$ cat config.mk
export PLATFORM = ihp-sg13g2
export DESIGN_NAME = rgmii_rx_frame
export DESIGN_NICKNAME = d
export VERILOG_FILES = /design/src/rtl/rgmii_pkg.sv /design/src/rtl/rgmii_rx_crc32.sv /design/src/rtl/rgmii_rx_frame.sv
export SDC_FILE = /design/constraint.sdc
export NUM_CORES = 1
export LEC_CHECK = 0
export BUFFER_PORTS_ARGS = -buffer_cell sg13g2_buf_2
export CORE_MARGIN = 24
export CORE_UTILIZATION = 45
export CTS_CLUSTER_SIZE = 8
export DETAILED_ROUTE_END_ITERATION = 8
export PLACE_DENSITY = 0.72
export SLEW_MARGIN = 40
export SYNTH_ARGS = -nofsm -noshare
export SYNTH_HDL_FRONTEND = slang
export SYNTH_SLANG_ARGS = --single-unit
$ cat constraint.sdc
create_clock -name clk -period 3 [get_ports clk]
set_clock_uncertainty 0.2 [all_clocks]
set_input_delay 0.15 -clock clk [delete_from_list [all_inputs] [get_ports clk]]
set_output_delay 0.15 -clock clk [all_outputs]
set_load 0.02 [all_outputs]
$ cat src/rtl/rgmii_pkg.sv
// rtl/rgmii_pkg.sv - shared types and constants for the RGMII receive frame path
package rgmii_pkg;

    // Frame delineation states
    typedef enum logic [1:0] {
        ST_IDLE     = 2'd0,
        ST_PREAMBLE = 2'd1,
        ST_DATA     = 2'd2,
        ST_DROP     = 2'd3
    } rx_state_e;

    localparam logic [7:0]  PREAMBLE_BYTE = 8'h55;
    localparam logic [7:0]  SFD_BYTE      = 8'hD5;

    // Ethernet CRC-32 in normal (MSB-first) notation; the datapath uses its reflection
    localparam logic [31:0] CRC_POLY      = 32'h04C11DB7;
    // Good-frame residue in normal bit order (reflected register reads 0xDEBB20E3)
    localparam logic [31:0] CRC_RESIDUE   = 32'hC704DD7B;

    // In-band status speed encoding carried on RXD[2:1] during the IFG
    localparam logic [1:0]  SPEED_10      = 2'b00;
    localparam logic [1:0]  SPEED_100     = 2'b01;
    localparam logic [1:0]  SPEED_1000    = 2'b10;

    // Reverse bit order of a 32-bit word (LSB-first register <-> MSB-first notation)
    function automatic logic [31:0] bitrev32(input logic [31:0] v);
        logic [31:0] r;
        for (int i = 0; i < 32; i++) begin
            r[i] = v[31-i];
        end
        return r;
    endfunction

endpackage

$ cat src/rtl/rgmii_rx_crc32.sv
// rtl/rgmii_rx_crc32.sv - byte-wide reflected CRC-32 accumulator with clear and enable
module rgmii_rx_crc32 (
    input  logic        clk_i,
    input  logic        rst_ni,
    input  logic        clr_i,
    input  logic        en_i,
    input  logic [7:0]  data_i,
    output logic [31:0] crc_o
);
    import rgmii_pkg::*;

    localparam logic [31:0] POLY_REFL = bitrev32(CRC_POLY);

    logic [31:0] crc_q;
    logic [31:0] crc_d;
    logic [31:0] c;

    // Next CRC: clear wins, otherwise fold one byte LSB first
    always_comb begin
        crc_d = crc_q;
        c     = crc_q ^ {24'h0, data_i};
        if (clr_i) begin
            crc_d = 32'hFFFF_FFFF;
        end else if (en_i) begin
            for (int i = 0; i < 8; i++) begin
                c = c[0] ? ((c >> 1) ^ POLY_REFL) : (c >> 1);
            end
            crc_d = c;
        end
    end

    // CRC register
    always_ff @(posedge clk_i or negedge rst_ni) begin
        if (!rst_ni) begin
            crc_q <= 32'hFFFF_FFFF;
        end else begin
            crc_q <= crc_d;
        end
    end

    assign crc_o = crc_q;

endmodule

$ cat src/rtl/rgmii_rx_frame.sv
// rtl/rgmii_rx_frame.sv - RGMII DDR capture, frame delineation and status; CRC check under RGMII_RX_FRAME_CRC_EN
module rgmii_rx_frame #(
    parameter int IODLY   = 63,
    parameter int MIN_LEN = 64,
    parameter int MAX_LEN = 1518
) (
    input  logic        clk,
    input  logic        rst_n,
    input  logic [3:0]  rgmii_rxd,
    input  logic        rgmii_rx_ctl,
    output logic [7:0]  rx_data,
    output logic        rx_valid,
    output logic        rx_sof,
    output logic        rx_eof,
    output logic        rx_err,
    output logic        link_up,
    output logic [1:0]  speed,
    output logic        duplex,
    output logic [15:0] ok_cnt,
    output logic [15:0] err_cnt
);
    import rgmii_pkg::*;

    localparam int              LEN_W    = $clog2(MAX_LEN + 1);
    localparam logic [LEN_W-1:0] LEN_MIN  = LEN_W'(MIN_LEN);
    localparam logic [LEN_W-1:0] LEN_LAST = LEN_W'(MAX_LEN - 1);
    // The delay line is ideal in this portable model; an illegal tap setting blanks the inputs
    localparam bit              IODLY_OK = (IODLY >= 0) && (IODLY <= 127);

    logic [1:0]       rst_sync_q;
    logic             rst_ni;
    logic [4:0]       pin_w;
    logic [4:0]       rise_q, fall_q, q0_q, q1_q;
    logic [7:0]       byte_q;
    logic             dv_q, er_q;
    rx_state_e        state_q, state_d;
    logic [7:0]       hold_q, hold_d;
    logic             hold_vld_q, hold_vld_d;
    logic             hold_sof_q, hold_sof_d;
    logic [LEN_W-1:0] len_q, len_d;
    logic             err_seen_q, err_seen_d;
    logic             link_q, link_d, duplex_q, duplex_d;
    logic [1:0]       speed_q, speed_d;
    logic             emit, emit_sof, emit_eof, emit_err;
    logic             crc_bad;
    logic [7:0]       rx_data_q;
    logic             rx_valid_q, rx_sof_q, rx_eof_q, rx_err_q;
    logic [15:0]      ok_cnt_q, err_cnt_q;

    // Reset: assert asynchronously, release on clk
    always_ff @(posedge clk or negedge rst_n) begin
        if (!rst_n) begin
            rst_sync_q <= 2'b00;
        end else begin
            rst_sync_q <= {rst_sync_q[0], 1'b1};
        end
    end
    assign rst_ni = rst_sync_q[1];

    assign pin_w = IODLY_OK ? {rgmii_rx_ctl, rgmii_rxd} : 5'h00;

    // IDDR rising-edge capture
    always_ff @(posedge clk or negedge rst_ni) begin
        if (!rst_ni) begin
            rise_q <= 5'h00;
        end else begin
            rise_q <= pin_w;
        end
    end

    // IDDR falling-edge capture
    always_ff @(negedge clk or negedge rst_ni) begin
        if (!rst_ni) begin
            fall_q <= 5'h00;
        end else begin
            fall_q <= pin_w;
        end
    end

    // IDDR output: both halves of one RXC period presented on the same rising edge
    always_ff @(posedge clk or negedge rst_ni) begin
        if (!rst_ni) begin
            q0_q <= 5'h00;
            q1_q <= 5'h00;
        end else begin
            q0_q <= rise_q;
            q1_q <= fall_q;
        end
    end

    // Byte assembly: high nibble on the falling edge, RX_CTL carries DV then DV^ER
    always_ff @(posedge clk or negedge rst_ni) begin
        if (!rst_ni) begin
            byte_q <= 8'h00;
            dv_q   <= 1'b0;
            er_q   <= 1'b0;
        end else begin
            byte_q <= {q1_q[3:0], q0_q[3:0]};
            dv_q   <= q0_q[4];
            er_q   <= q0_q[4] ^ q1_q[4];
        end
    end

    // FSM state register
    always_ff @(posedge clk or negedge rst_ni) begin
        if (!rst_ni) begin
            state_q <= ST_IDLE;
        end else begin
            state_q <= state_d;
        end
    end

    // FSM next state
    always_comb begin
        state_d = state_q;
        case (state_q)
            ST_IDLE: begin
                if (dv_q) begin
                    state_d = (byte_q == PREAMBLE_BYTE) ? ST_PREAMBLE : ST_DROP;
                end
            end
            ST_PREAMBLE: begin
                if (!dv_q) begin
                    state_d = ST_IDLE;
                end else if (er_q) begin
                    state_d = ST_DROP;
                end else if (byte_q == SFD_BYTE) begin
                    state_d = ST_DATA;
                end else if (byte_q != PREAMBLE_BYTE) begin
                    state_d = ST_DROP;
                end
            end
            ST_DATA: begin
                if (!dv_q) begin
                    state_d = ST_IDLE;
                end else if (len_q == LEN_LAST) begin
                    state_d = ST_DROP;
                end
            end
            default: begin
                if (!dv_q) begin
                    state_d = ST_IDLE;
                end
            end
        endcase
    end

    // FSM outputs: one-byte hold so the last byte can be tagged when DV falls
    always_comb begin
        emit       = 1'b0;
        emit_sof   = hold_sof_q;
        emit_eof   = 1'b0;
        emit_err   = 1'b0;
        hold_d     = hold_q;
        hold_vld_d = hold_vld_q;
        hold_sof_d = hold_sof_q;
        len_d      = len_q;
        err_seen_d = err_seen_q;
        link_d     = link_q;
        speed_d    = speed_q;
        duplex_d   = duplex_q;
        case (state_q)
            ST_IDLE: begin
                hold_vld_d = 1'b0;
                len_d      = '0;
                err_seen_d = 1'b0;
                if (!dv_q && !er_q) begin
                    link_d   = byte_q[0];
                    speed_d  = byte_q[2:1];
                    duplex_d = byte_q[3];
                end
            end
            ST_PREAMBLE: begin
                hold_vld_d = 1'b0;
                len_d      = '0;
                err_seen_d = 1'b0;
            end
            ST_DATA: begin
                if (dv_q) begin
                    emit       = hold_vld_q;
                    hold_d     = byte_q;
                    hold_vld_d = 1'b1;
                    hold_sof_d = !hold_vld_q;
                    len_d      = len_q + LEN_W'(1);
                    err_seen_d = err_seen_q | er_q;
                end else begin
                    emit       = hold_vld_q;
                    emit_eof   = 1'b1;
                    emit_err   = err_seen_q | (len_q < LEN_MIN) | crc_bad;
                    hold_vld_d = 1'b0;
                end
            end
            default: begin
                // Only a truncated frame arrives here with a held byte
                emit       = hold_vld_q;
                emit_eof   = 1'b1;
                emit_err   = 1'b1;
                hold_vld_d = 1'b0;
            end
        endcase
    end

    // Frame datapath and in-band status registers
    always_ff @(posedge clk or negedge rst_ni) begin
        if (!rst_ni) begin
            hold_q     <= 8'h00;
            hold_vld_q <= 1'b0;
            hold_sof_q <= 1'b0;
            len_q      <= '0;
            err_seen_q <= 1'b0;
            link_q     <= 1'b0;
            speed_q    <= 2'b00;
            duplex_q   <= 1'b0;
        end else begin
            hold_q     <= hold_d;
            hold_vld_q <= hold_vld_d;
            hold_sof_q <= hold_sof_d;
            len_q      <= len_d;
            err_seen_q <= err_seen_d;
            link_q     <= link_d;
            speed_q    <= speed_d;
            duplex_q   <= duplex_d;
        end
    end

    // Output byte stream and saturating frame counters
    always_ff @(posedge clk or negedge rst_ni) begin
        if (!rst_ni) begin
            rx_data_q  <= 8'h00;
            rx_valid_q <= 1'b0;
            rx_sof_q   <= 1'b0;
            rx_eof_q   <= 1'b0;
            rx_err_q   <= 1'b0;
            ok_cnt_q   <= 16'h0000;
            err_cnt_q  <= 16'h0000;
        end else begin
            rx_valid_q <= emit;
            rx_sof_q   <= emit & emit_sof;
            rx_eof_q   <= emit & emit_eof;
            rx_err_q   <= emit & emit_eof & emit_err;
            if (emit) begin
                rx_data_q <= hold_q;
            end
            if (emit && emit_eof) begin
                if (emit_err) begin
                    if (err_cnt_q != 16'hFFFF) begin
                        err_cnt_q <= err_cnt_q + 16'd1;
                    end
                end else if (ok_cnt_q != 16'hFFFF) begin
                    ok_cnt_q <= ok_cnt_q + 16'd1;
                end
            end
        end
    end

`ifdef RGMII_RX_FRAME_CRC_EN
    logic [31:0] crc_w;
    logic        crc_clr;
    logic        crc_en;

    // CRC restarts outside DATA and folds in every byte accepted in DATA
    always_comb begin
        crc_clr = (state_q != ST_DATA);
        crc_en  = (state_q == ST_DATA) && dv_q;
    end

    rgmii_rx_crc32 u_crc (
        .clk_i  (clk),
        .rst_ni (rst_ni),
        .clr_i  (crc_clr),
        .en_i   (crc_en),
        .data_i (byte_q),
        .crc_o  (crc_w)
    );

    assign crc_bad = (bitrev32(crc_w) != CRC_RESIDUE);
`else
    assign crc_bad = 1'b0;
`endif

    assign rx_data  = rx_data_q;
    assign rx_valid = rx_valid_q;
    assign rx_sof   = rx_sof_q;
    assign rx_eof   = rx_eof_q;
    assign rx_err   = rx_err_q;
    assign link_up  = link_q;
    assign speed    = speed_q;
    assign duplex   = duplex_q;
    assign ok_cnt   = ok_cnt_q;
    assign err_cnt  = err_cnt_q;

endmodule

==> flow_metrics.tcl <==
set metrics [dict create \
    synth_cells 304 \
    nNetsFinal 415 \
    clock_latency_ps 330 \
    synth_nets 311 \
    crit_chain "buf_1" \
    synth_ff_type "dfrbpq_1" \
    ys_warn_count 1 \
    port_buffers 54 \
    setup_viol 0 \
    crit_arrival_ps 710 \
    worstSetupEndpointType "async pin" \
    final_core_util_pct 54.3 \
    core_sq_mm 0.0159 \
    layout_commonest_cell "dfrbpq_1" \
    grt_pass1_wl_um 16900 \
    initial_core_util_pct 46.4 \
    ios 55 \
    hold_viol_final 3 \
    tns_ps 0 \
    max-clock-path-buffers 2 \
    failed_checks "negative hold slack, max-fanout violations" \
    avgSynthCellArea_sq_um 24.3 \
    cts_sinks 104 \
    reg2regPathDepth 1 \
    slew_viol_final 0 \
    holdPathStages 0 \
    yosysUniqueCellTypes 32 \
    drt_pass1_iterations 4 \
    htree_num_levels 4 \
    drive_gt1_share_pct 18.8 \
    holdPathEnd "byte_q[3]$_DFF_PN0_" \
    drv_fanout 1 \
    slew_headroom_pct 80.5 \
    grt_usage_pct 4.80 \
    post_drt_wl_per_cell_um 25.5 \
    path_class "reg2async" \
    wl_metal2_um 5890 \
    cap_violations 0 \
    rr_startpoint "rst_sync_q[1]$_DFF_PN0_" \
    grt_max_degree 17 \
    die_h_um 176 \
    ff2ff_setup_slack_ps 740 \
    avgViaCountPerCell 5.82 \
    critPathTopFamily "flip-flops" \
    postRouteAntennaNets 0 \
    p_total_uw 3030 \
    rsz0062_at_grt "no" \
    synth_seq_cells 104 \
    clk_pin_slew_ps 40 \
    slowest_delay_ps 190 \
    outcome "complete, but fails checks" \
    wirelength_um 10600 \
    postCtsSetupBuffers 0 \
    cp_max_fo 8 \
    yosysSeqAreaShare_pct 69.0 \
    p_leak_uw 0.515 \
    cts_tree "done" \
    via_count 2420 \
    area_growth_pct 17.1 \
    powerDensity_mw_per_mm2 350 \
    drt_iter0_drc 92 \
    cp.required_ps 1450 \
    taps 0 \
    hp-class "reg2reg" \
    drc 0 \
    nFillCells 820 \
    cts_buffers 17 \
    final_cell_area_sq_mm 0.00864 \
    metal4_length_um 122 \
    wl_metal3_um 4600 \
    die_area_sq_mm 0.0310 \
    overflow 0 \
    gp_congestion 0.514 \
    cts_resized 0 \
    dp_hpwl_um 7760 \
    core.rowCount 33 \
    hold-worst-slack_ps -6.76 \
    antenna_cells 0 \
    clock_tree.root_cell "buf_4" \
    placed_area_sq_mm 0.00794 \
    hold_start "q0_q[3]$_DFF_PN0_" \
    crit_buf_inv 1 \
    syn-cell-area_sq_mm 0.00738 \
    peakVddDrop_mv 8.18 \
    antenna_found_initial 0 \
    worstMarginPinSlew_ps 488 \
    die_x_um 176 \
    timing.rr.end "fall_q[1]$_DFF_NN0_" \
    grt_pass1_vias 2589 \
    slowest_stage "dfrbpq_2" \
    critPathLaunchType "register" \
    layout_common_cells "dfrbpq_1, buf_2, xnor2_1" \
]
-- worst max-delay path by stage --
| stage | slack, ps | end | cells after the start | start |
|---|---|---|---|---|
| after floorplan | 40 | fall_q[0]$_DFF_NN0_ | 0 | rst_sync_q[1]$_DFF_PN0_ |
| after global placement | 770 | fall_q[1]$_DFF_NN0_ | 1 | rst_sync_q[1]$_DFF_PN0_ |
| after detailed placement | 760 | fall_q[1]$_DFF_NN0_ | 1 | rst_sync_q[1]$_DFF_PN0_ |
| after CTS | 730 | fall_q[1]$_DFF_NN0_ | 1 | rst_sync_q[1]$_DFF_PN0_ |
| after global routing | 700 | fall_q[1]$_DFF_NN0_ | 1 | rst_sync_q[1]$_DFF_PN0_ |
| final | 740 | fall_q[1]$_DFF_NN0_ | 1 | rst_sync_q[1]$_DFF_PN0_ |
-- sequential cells by signal, indices dropped and copies added, names as in the netlist, 2 cells and up --
| register | flops |
|---|---|
| q1_q | 5 |
| rx_data | 8 |
| speed | 2 |
| len_q | 11 |
| err_cnt | 16 |
| rise_q | 5 |
| ok_cnt | 16 |
| state_q | 2 |
| byte_q | 8 |
| q0_q | 5 |
| fall_q | 5 |
| rst_sync_q | 2 |
| hold_q | 8 |
-- stage by stage --
| stage | hold WS (ps) | setup slack [ps] | std cells |
|---|---|---|---|
| after floorplan | -17.8 | 41.1 | 304 |
| after global placement | -15.6 | 766 | 371 |
| after detailed placement | -15.8 | 756 | 371 |
| after CTS | 1.26 | 731 | 416 |
| after global routing | 2.85 | 703 | 416 |
| final | -6.76 | 740 | 416 |
-- power by group --
group | internal [uW] | switching [uW]
sequential | 2010 | 49.1
combinational | 101 | 104
clock | 423 | 334
-- what timing repair did --
| item | 4_1_cts | 5_1_grt |
|---|---|---|
| setup endpoints to repair | 0 | 0 |
| hold endpoints to repair | 15 | 0 |
| hold buffers | 14 | 0 |
-- synthesized netlist by cell type, types with 2 or more instances --
master / n / share of area, %
a221oi_1: 2 / 0.39
buf_1: 3 / 0.29
xnor2_1: 27 / 5.3
dfrbpq_1: 104 / 69
and4_1: 9 / 1.8
nor2_1: 9 / 0.88
and3_1: 5 / 0.86
nand3_1: 16 / 2.0
a21oi_1: 7 / 0.86
nand4_1: 14 / 2.1
xor2_1: 8 / 1.6
nand2b_1: 5 / 0.61
buf_2: 2 / 0.25
nor3_1: 5 / 0.61
nor4_2: 2 / 0.59
nor4_1: 2 / 0.29
nand2_1: 17 / 1.7
o21ai_1: 3 / 0.37
inv_1: 10 / 0.74
and2_1: 16 / 2.0
nor2b_1: 5 / 0.61
or2_1: 2 / 0.25
mux2_1: 22 / 5.4
-- logic make-up (layout without fill, tap and decap cells) --
kind of cell | Yosys count | in the layout | share of synthesized area (%)
AND/OR/NAND/NOR | 111 | 111 | 14.9
flip-flops | 104 | 104 | 69.0
XOR/XNOR | 35 | 35 | 6.88
multiplexers | 22 | 22 | 5.41
buffers and inverters | 18 | 130 | 1.94
AO/OA/AOI/OAI | 13 | 13 | 1.77
other | 1 | 1 | 0.0983
-- area by class of cell --
type                    count  area, sq um  share of cell area [%]
repair buffers             88          864                    9.99
inverters                  10         59.9                   0.693
clock inverters            13         70.8                   0.819
flip-flops and latches    104         5100                    59.0
clock buffers              19          406                    4.70
multi-input cells         181         2140                    24.7
tie cells                   1         7.26                  0.0840
-- per-layer routing --
layer	track usage [%]	vias up	part of all wire (%)
Metal1	-	1350	-
Metal2	12.1	1047	56
Metal3	7.57	23	43
Metal4	0	0	1.1
Metal5	0	-	0
Note: power is estimated with default switching activity, not from simulation.
